<file path="config.mk">
export PLATFORM = ihp-sg13g2
export DESIGN_NAME = instruction_fetch_unit
export DESIGN_NICKNAME = d
export VERILOG_FILES = /design/src/rtl/instruction_fetch_unit.sv
export SDC_FILE = /design/constraint.sdc
export NUM_CORES = 1
export LEC_CHECK = 0
export BUFFER_PORTS_ARGS = -buffer_cell sg13g2_buf_2
export CAP_MARGIN = 30
export CELL_PAD_IN_SITES_DETAIL_PLACEMENT = 1
export CELL_PAD_IN_SITES_GLOBAL_PLACEMENT = 2
export CORE_ASPECT_RATIO = 1.1
export CORE_MARGIN = 20
export CORE_UTILIZATION = 25
export CTS_BUF_LIST = sg13g2_buf_2 sg13g2_buf_4 sg13g2_buf_8
export CTS_CLUSTER_DIAMETER = 80
export DETAILED_ROUTE_END_ITERATION = 10
export GPL_ROUTABILITY_DRIVEN = 0
export PLACE_DENSITY = 0.58
export SLEW_MARGIN = 20
export SYNTH_ARGS = -nofsm -noshare
export SYNTH_HDL_FRONTEND = slang
export SYNTH_SLANG_ARGS = --single-unit
</file>
<file path="constraint.sdc">
create_clock -name clk -period 1.67 [get_ports clk]
set_input_delay 0.167 -clock clk [delete_from_list [all_inputs] [get_ports clk]]
set_output_delay 0.167 -clock clk [all_outputs]
set_load 0.02 [all_outputs]
</file>
<file path="src/rtl/instruction_fetch_unit.sv">
// rtl/instruction_fetch_unit.sv - fetch stage: PC, IF/ID register, stall/flush/redirect, halt and range fault
module instruction_fetch_unit #(
    parameter logic [31:0] RESET_PC  = 32'd0,
    parameter int          MEM_DEPTH = 64,
    parameter logic [31:0] PC_STEP   = 32'd4
) (
    input  logic        clk,
    input  logic        reset_n,
    output logic [31:0] ins_address,
    input  logic [31:0] ins_out,
    input  logic        stall,
    input  logic        flush,
    input  logic        redirect,
    input  logic [31:0] redirect_target,
    input  logic        halt_req,
    output logic [31:0] if_id_instr,
    output logic [31:0] if_id_pc_plus4,
    output logic        if_id_valid,
    output logic        fetch_fault,
    output logic        halted,
    output logic [15:0] fetch_count
);

    typedef enum logic [1:0] {
        BOOT   = 2'd0,
        RUN    = 2'd1,
        HALTED = 2'd2
    } state_t;

    state_t      state_q, state_d;
    logic [31:0] pc_q, pc_d;
    logic [31:0] instr_q, instr_d;
    logic [31:0] pc4_q, pc4_d;
    logic        valid_q, valid_d;
    logic        fault_q, fault_d;
    logic [15:0] count_q, count_d;
    logic [31:0] pc_next;

    assign pc_next = pc_q + PC_STEP;

    always_comb begin
        state_d = state_q;
        pc_d    = pc_q;
        instr_d = instr_q;
        pc4_d   = pc4_q;
        valid_d = valid_q;
        fault_d = fault_q;
        count_d = count_q;
        case (state_q)
            BOOT: state_d = RUN;
            RUN: begin
                // Out-of-range fetch wins over everything, including redirect.
                if (pc_q >= 32'(MEM_DEPTH)) begin
                    valid_d = 1'b0;
                    fault_d = 1'b1;
                    state_d = HALTED;
                end else begin
                    if (redirect) begin
                        pc_d    = redirect_target;
                        valid_d = 1'b0;
                    end else if (stall) begin
                        if (flush) valid_d = 1'b0;
                    end else if (flush) begin
                        pc_d    = pc_next;
                        valid_d = 1'b0;
                    end else begin
                        instr_d = ins_out;
                        pc4_d   = pc_next;
                        valid_d = 1'b1;
                        pc_d    = pc_next;
                        count_d = count_q + 16'd1;
                    end
                    if (halt_req) state_d = HALTED;
                end
            end
            HALTED: valid_d = 1'b0;
            default: state_d = BOOT;
        endcase
    end

    always_ff @(posedge clk or negedge reset_n) begin
        if (!reset_n) begin
            state_q <= BOOT;
            pc_q    <= RESET_PC;
            instr_q <= 32'd0;
            pc4_q   <= 32'd0;
            valid_q <= 1'b0;
            fault_q <= 1'b0;
            count_q <= 16'd0;
        end else begin
            state_q <= state_d;
            pc_q    <= pc_d;
            instr_q <= instr_d;
            pc4_q   <= pc4_d;
            valid_q <= valid_d;
            fault_q <= fault_d;
            count_q <= count_d;
        end
    end

    assign ins_address    = pc_q;
    assign if_id_instr    = instr_q;
    assign if_id_pc_plus4 = pc4_q;
    assign if_id_valid    = valid_q;
    assign fetch_fault    = fault_q;
    assign halted         = (state_q == HALTED);
    assign fetch_count    = count_q;

endmodule

</file>
# == Word-level counts from Yosys, hierarchy flattened ==
# Index checks and enable logic that the tools add are counted.
# word_totals
regBits,116
latch_bits,0
ramBits,0
romBits,0
inputBits,70
out_inout_bits,115
word_cells,38
mem_count,0
# classes
n_addsub,2
mul,0
n_div,0
n_lt_le_gt_ge,1
n_eq_ne,5
shifts,0
n_mux,11
bitwise_logic,5
n_reduce_logical,7
# ops
operator,n
$mux 32,2
$add 32x3->32 const B,1
$ge 32x7->1 const B,1
$add 16x1->16 const B,1
$pmux 2 s3,1
$reduce_and 2->1,3
$mux 1,5
$ne 5x5->1 const B,1
$not 1->1,5
$reduce_and 5->1,1
$mux 2,2
$ne 3x3->1 const B,1
$reduce_and 3->1,1
$eq 2x1->1 const B,1
$eq 2x2->1 const B,1
$logic_not 2->1,1
$ne 2x1->1 const B,1
$pmux 1 s2,1
$reduce_bool 2->1,1

# == Longest topological paths before layout ==
# Gate-level depths: netlist (run 1).
# logic_depth
ltp_word,5
depth_mapped,7
mapped_depth_nobuf,5

# == Worst setup path before layout (run 1) ==
# No wires, ideal clock.
# synth_timing
path_type,reg2reg
startpoint,"register pc_q[6], in the netlist ins_address[6]"
endpoint,"register pc_q[0], in the netlist ins_address[0]"
setup_ns,0.123
arrival_ns,1.251
t_required_ns,1.547
setup_slack_ns,0.296
path_stages_with_launch,7
n_path_buf,1
synth_period_minus_slack_ns,1.374
path_cell_list,dfrbpq_1 > nor4_2 > nand4_1 > nor3_2 > and2_1 > buf_8 > mux2_2
# synth_via
elab_chain_cells,3
# synth_rtl
element,line,source
from (decl),31,"logic [31:0] pc_q, pc_d;"
from (signal assigned),92,pc_q <= pc_d;
$ge 32x7->1,53,if (pc_q >= 32'(MEM_DEPTH)) begin
$not 1->1 (no source line),-,
$reduce_and 3->1 (no source line),-,
# Every way passes these cells.
# A chain may end at the register's enable or synchronous reset.

# == Final worst setup path (run 1) ==
# layout_timing
startpoint,"register pc_q[12], in the netlist ins_address[12]"
endpoint,"register pc_q[3], in the netlist ins_address[3]"
# Same word-level chain as after synthesis.

==> run_results.csv, run 1 <==
group,metric,value,unit
grt,grt_use_total,5.54,%
timing,skew,0.00832,ns
grt,grt-ovfl-total,0,
timing,fin_setup_tns,0,ns
clock_tree,htree_levels,5,
layout,n_antenna_cell,0,
clock_tree,clock_latency,0.30,ns
route,dr.pass1.iters,4,
timing,hold_viol_final,0,
outcome,violations,"max-fanout violations",
floorplanning,rows,50,
floorplanning,die_area,50000,sq um
layout,area_growth,35.9,%
grt,antenna_found_initial,0,
yosys,synth_nets,404,
timing,worstMarginPinSlew,0.248,ns
yosys,avgSynthCellArea,25.2,sq um
yosys,syn_inst,334,
job,maxCapViolCount,0,
floorplanning,die_x,215,um
timing,finalMaxSlewViolations,0,
route,ant_nets,0,
floorplanning,pin_count,185,
clock_tree,clkTransAtPathRegs,0.02,ns
clock_tree,clkSinkCount,116,
pwr,power_density,621,nW/um^2
grt,grt_pass1_vias,3959,
critical_path,critical_path_required,1.84,ns
floorplanning,die_height,232,um
route,drt-total-wl,20.7,mm
layout,drive_gt1_share,41.6,%
pwr,vdd_drop_max,5890,uV
placement,place_inst,549,
route,viasPerCell,5.55,
timing,min_period_over_period,88.3,%
critical_path,cp-start-kind,"flop",
route,drtIter0Drc,78,
clock_tree,cts_buffer_depth,3,
outcome,status,"complete, but fails checks",
grt,grt_start_max_net_pins,17,
floorplanning,coreArea,33000,sq um
floorplanning,taps,0,
critical_path,criticalPathCategory,"reg -> reg",
yosys,synth_sequential_area_ratio,67.5,%
critical_path,path_max_fanout,8,
route,drc,0,
timing,rsz0062_at_grt,"no",
route,wire_per_inst,33.8,um
yosys,ys_types,32,
critical_path,crit_arrival,1.64,ns
critical_path,worstSetupEndpointType,"flop",
placement,numPortBuffers,184,
grt,grt_pass1_wl,30.4,mm
clock_tree,cts_tree,"done",
layout,nNetsFinal,671,
timing,setup_violations,0,
timing,drv_fanout,1,
timing,fmax,678,MHz
pwr,power,7110,uW
pwr,leakage,1.38,uW
layout,fin_cells,611,
timing,slew_headroom,90.1,%
clock_tree,ctsHoldBuffers,0,
layout,fin_area,11400,sq um
layout,fin_util,34.7,%
placement,place_area,10200,sq um
yosys,ys_seq_elements,116,
timing,min_period,1.47,ns
clock_tree,cts_root_buffer,"buf_8",
placement,hpwl,16.5,mm
clock_tree,cts_buffers,49,
yosys,synth-warning-count,1,
route,vias,3393,
hold_path,hp-class,"in -> reg",
yosys,netlist_area,8420,sq um
floorplanning,initial_core_util,25.5,%
==> metal layers <==
| layer | part of all wire [%] | vias up | global-route usage [%] | routed length, um |
|---|---|---|---|---|
| Metal3 | 49 | 4 | 9.82 | 10200 |
| Metal4 | 0.019 | 0 | 0 | 4 |
| Metal2 | 51 | 1580 | 12.5 | 10400 |
| Metal5 | 0 | - | 0 | 0 |
| Metal1 | - | 1809 | - | - |
==> worst paths after layout <==
path                               startpoint  slack, ns  cells after the start                 end
min in group asynchronous             reset_n       0.25                      2  if_id_pc_plus4[25]
min reg2reg                if_id_pc_plus4[31]       0.27                      1  if_id_pc_plus4[31]
max in group asynchronous             reset_n       1.03                      3     if_id_instr[26]
max                           ins_address[12]       0.20                      6      ins_address[3]
min                               ins_out[12]       0.05                      2     if_id_instr[12]
max reg2reg                   ins_address[12]       0.20                      6      ins_address[3]
==> placed cells by master, fill, tap and decap left out <==
master and n:
buf_1 35, and4_1 1, or3_1 2, xnor2_1 18, nand3_1 7, o21ai_1 8, and2_1 2, a21oi_1 9
buf_8 51, nor4_2 1, a21o_1 26, a22oi_1 2, mux2_2 2, nand2_1 9, and3_1 2, a221oi_1 1
or4_2 1, nand4_1 10, buf_4 4, nor4_1 5, nor2b_1 28, or2_2 1, dfrbpq_1 116, buf_2 192
nor3_2 2, nand2b_1 2, nor2_1 6, xor2_1 2, inv_1 19, mux2_1 39, nor3_1 8
==> power breakdown <==
group          total (uW)  internal [uW]  switching, uW
Sequential           3790           3780           13.2
Clock                3140           2160            983
Combinational         175           79.9           94.6
Total                7110           6020           1090
==> worst max-delay path, stage by stage, from the launching register on <==
cell      delay (ns)
dfrbpq_1        0.19
nor4_1          0.25
nand3_1         0.24
or4_2           0.30
buf_1           0.17
o21ai_1         0.13
o21ai_1         0.06
==> cells in the mapped netlist, drive strengths merged <==
master  count  area [sq um]
nand2       9          65.3
nor2        6          43.5
nand4      10           109
and4        1          14.5
or4         1          16.3
and2        2          18.1
nor4        6          76.2
nor3       10          98.0
o21ai       8          72.6
inv         7          38.1
buf        17           303
or3         2          25.4
nand3       7          63.5
xnor2      18           261
xor2        2          29.0
dfrbpq    116          5680
a21o       26           330
or2         1          10.9
a21oi       9          81.6
nand2b      2          18.1
a221oi      1          14.5
mux2       41           748
and3        2          25.4
nor2b      28           254
a22oi       2          21.7
==> area by class of cell <==
| class | instances | area [sq um] |
|---|---|---|
| Fill cell | 2240 | 21600 |
| Sequential cell | 116 | 5680 |
| Multi-Input combinational cell | 194 | 2400 |
| Timing Repair Buffer | 233 | 2100 |
| Clock buffer | 49 | 1160 |
| Clock inverter | 12 | 65.3 |
| Inverter | 7 | 38.1 |
==> flip-flops by register name, summed over array words and instances, names as in the netlist <==
register,count
fetch_fault,1
ins_address,32
if_id_valid,1
fetch_count,16
state_q,2
if_id_pc_plus4,32
if_id_instr,32
==> cells by family (layout without fill, tap and decap cells) <==
kind of cell           count (synthesis)  in the layout  share of synthesized area (%)
AND/OR/NAND/NOR                       87             87                           9.95
buffers and inverters                 24            301                           4.05
XOR/XNOR                              20             20                           3.45
flip-flops                           116            116                           67.5
multiplexers                          41             41                           8.88
AO/OA/AOI/OAI                         46             46                           6.18
==> metrics by stage <==
step                      hold WS (ns)  setup WS, ns
after floorplan                  0.264         0.296
after global placement           0.264        0.0599
after detailed placement         0.266       -0.0475
after CTS                       0.0342        0.0314
after global routing           0.00481       0.00457
final                           0.0540         0.196
==> repair_timing <==
action | CTS | global route
setup endpoints to repair | 22 | 54
resized for setup | 0 | 5
pin swaps | 1 | 0
setup buffers | 1 | 0
(Power assumes the default switching activity.)
==> inputs of run 2 (changes only) <==
--- a/config.mk
+++ b/config.mk
@@ -5,6 +5,7 @@
 export SDC_FILE = /design/constraint.sdc
 export NUM_CORES = 1
 export LEC_CHECK = 0
+export ABC_AREA = 1
 export BUFFER_PORTS_ARGS = -buffer_cell sg13g2_buf_2
 export CAP_MARGIN = 30
 export CELL_PAD_IN_SITES_DETAIL_PLACEMENT = 1
@@ -16,7 +17,8 @@
 export CTS_CLUSTER_DIAMETER = 80
 export DETAILED_ROUTE_END_ITERATION = 10
 export GPL_ROUTABILITY_DRIVEN = 0
-export PLACE_DENSITY = 0.58
+export HOLD_SLACK_MARGIN = 0.03
+export PLACE_DENSITY = 0.59
 export SLEW_MARGIN = 20
 export SYNTH_ARGS = -nofsm -noshare
 export SYNTH_HDL_FRONTEND = slang
==> run 2 against run 1 <==
Effect of this change:
- the run ends with max-fanout violations, negative setup slack unresolved
- clock power barely moved
- register-to-register slack got worse by 0.55 ns
- fmax is 27% lower
- utilization increased by 4.0 points
- clock-buffer cell count did not move
- flip-flop and latch count is the same
- die area grew 5.8%
- largest cell class unchanged
==> run_results.csv, run 2 <==
group,metric,value,unit
route,drt-metal2-wl,13.1,mm
critical_path,rr_worst_depth,14,
placement,place_inst,731,
critical_path,crit_arrival,2.21,ns
yosys,synthTopCellsByCount,"116 x dfrbpq_1, 49 x inv_1, 38 x a21oi_1, 38 x mux2_1, 38 x o21ai_1",
grt,grt_use_total,6.25,%
clock_tree,cts_tree,"done",
layout,area_growth,49.2,%
job,maxCapViolCount,0,
pwr,power,7070,uW
clock_tree,cts_root_buffer,"buf_8",
placement,numPortBuffers,184,
route,dr.pass1.iters,4,
floorplanning,initial_core_util,25.9,%
critical_path,timing.rr.start,"ins_address[16]",
hold_path,min_from,"halt_req",
timing,rsz0062_at_grt,"yes",
route,ant_nets,0,
timing,finalMaxSlewViolations,0,
yosys,netlist_area,9010,sq um
timing,min_period,2.03,ns
grt,grt_start_max_net_pins,17,
route,drt-total-wl,25.1,mm
grt,grt_pass1_vias,4957,
yosys,synth_nets,524,
yosys,synth-warning-count,1,
yosys,ys_seq_elements,116,
clock_tree,clock_latency,0.30,ns
route,metal3_length,11.8,mm
outcome,violations,"max-fanout violations, negative setup slack",
clock_tree,clkSinkCount,116,
timing,min_period_over_period,122,%
floorplanning,rows,51,
layout,n_antenna_cell,0,
yosys,ys_types,24,
critical_path,r2r_end,"fetch_count[12]",
yosys,avgSynthCellArea,19.9,sq um
floorplanning,die_area,52900,sq um
route,top_layer,"Metal4",
yosys,syn_inst,454,
yosys,synth_sequential_area_ratio,63.1,%
critical_path,worstSetupEndpointType,"flop",
outcome,status,"complete, but fails checks",
clock_tree,clkTransAtPathRegs,0.03,ns
route,vias,4409,
floorplanning,coreArea,34800,sq um
grt,grt-ovfl-total,0,
floorplanning,die_x,221,um
yosys,synth_area_leader_cell,"dfrbpq_1",
clock_tree,cts_buffers,49,
grt,antenna_found_initial,0,
layout,fin_cells,829,
layout,nNetsFinal,889,
route,metal4RoutedLength,181,um
hold_path,hold-path-endpoint,"state_q[0]",
timing,whs,0.0490,ns
pwr,leakage,1.36,uW
route,drc,0,
layout,layout_common_cells,"204 x buf_2, 108 x buf_1, 99 x dfrbpq_1",
layout,fill_cells,2436,
floorplanning,pin_count,185,
critical_path,criticalPathCategory,"reg -> reg",
timing,worstMarginPinSlew,0.286,ns
grt,grt_pass1_wl,36.7,mm
clock_tree,htree_levels,5,
pwr,power_density,526,nW/um^2
timing,layout_setup_ws,-0.359,ns
pwr,vdd_drop_max,5650,uV
layout,drive_gt1_share,40.4,%
timing,drv_fanout,1,
placement,hpwl,19.4,mm
clock_tree,cts_buffer_depth,3,
floorplanning,die_height,239,um
layout,final_common_cell,"buf_2",
yosys,yosysTopAreaCellShare,63.1,%
route,drtIter0Drc,135,
hold_path,hp-class,"in -> reg",
timing,skew,0.00460,ns
timing,setup_violations,37,
floorplanning,taps,0,
timing,fmax,493,MHz
critical_path,r2r_setup_slack,-0.36,ns
route,viasPerCell,5.32,
yosys,synth_flop_cell,"dfrbpq_1",
critical_path,cp-start-kind,"flop",
critical_path,path_max_fanout,3,
route,wire_per_inst,30.3,um
yosys,yosysMostFrequentCell,"dfrbpq_1",
timing,hold_viol_final,0,
yosys,synth_area_leaders,"dfrbpq_1 63%, mux2_1 7.7%, a21oi_1 3.8%",
hold_path,hold_depth,2,
timing,fin_setup_tns,-5.70,ns
timing,slew_headroom,88.6,%
critical_path,critical_path_required,1.85,ns
-- run 2: cell types whose count changed in the layout (fill, tap and decap cells not counted), moves of 12 or more --
cell / change
nor2b_1: -24
a21o_1: -26
dfrbpq_1: -17
a21oi_1: +16
o21ai_1: +30
inv_1: +38
and2_1: +25
buf_1: +73
dfrbpq_2: +17
a21oi_2: +13
buf_2: +12
-- run 2: area by class of cell --
| class | count | area (sq um) | area share [%] |
|---|---|---|---|
| inverter | 50 | 299 | 2.23 |
| timing repair buffer | 332 | 3120 | 23.2 |
| clock inverter | 12 | 65.3 | 0.486 |
| sequential | 116 | 5710 | 42.5 |
| clock buffer | 49 | 1160 | 8.60 |
| multi-input combinational | 270 | 3090 | 23.0 |
-- run 2: kinds of logic (layout without fill, tap and decap cells) --
| family | count (synthesis) | after routing | synth area share (%) |
|---|---|---|---|
| AND/OR/NAND/NOR | 136 | 136 | 13.9 |
| buffers and inverters | 68 | 443 | 4.57 |
| multiplexers | 38 | 38 | 7.65 |
| flip-flops | 116 | 116 | 63.1 |
| XOR/XNOR | 20 | 20 | 3.22 |
| AO/OA/AOI/OAI | 76 | 76 | 7.65 |
-- run 2: repair_timing --
item	CTS	global route
pin swaps	4	16
endpoints found under the hold margin	0	4
resized for setup	16	83
hold buffers	0	4
setup buffers	24	126
setup endpoints to repair	52	72
-- run 2: how the worst max path moves through the flow --
stage / cells past startpoint / slack (ns) / start / endpoint
finish: 14 / -0.36 / ins_address[16] / fetch_count[12]
global placement: 11 / -0.25 / ins_address[9] / if_id_instr[17]
detailed placement: 14 / -0.28 / ins_address[10] / fetch_count[12]
global route: 14 / -0.55 / ins_address[16] / fetch_count[12]
floorplan: 15 / -0.35 / ins_address[17] / fetch_count[13]
CTS: 14 / -0.28 / ins_address[3] / ins_address[30]
-- run 2: through the flow --
stage                     setup WS [ns]  utilization, %  area, sq um
after global routing             -0.555            38.6        13400
after floorplan                  -0.353               -         9070
final                            -0.359            38.6        13400
after detailed placement         -0.284            32.8        11400
after global placement           -0.245            32.8        11400
after CTS                        -0.276            36.9        12800
-- run 2: power by group --
part	internal, uW	switching, uW
Combinational	82.3	112
Clock	2160	1010
Sequential	3700	6.27
-- run 2: worst max-delay path: stages, from the launching register on --
cell and delay, ns:
dfrbpq_2 0.18, nor4_2 0.16, nand3_1 0.14, nor4_2 0.20
nand2_2 0.11, inv_2 0.04, nand2_2 0.06, nor4_2 0.16
nand3_1 0.15, nor2_2 0.08, nand3_1 0.12, nor2_2 0.08
nand3_1 0.15, o21ai_1 0.15, nor2b_2 0.13
-- run 2: per-layer routing --
layer / vias to the layer above / GRT usage, %
Metal5: - / 0
Metal4: 0 / 0
Metal3: 28 / 10.6
Metal2: 2032 / 14.8
Metal1: 2349 / -
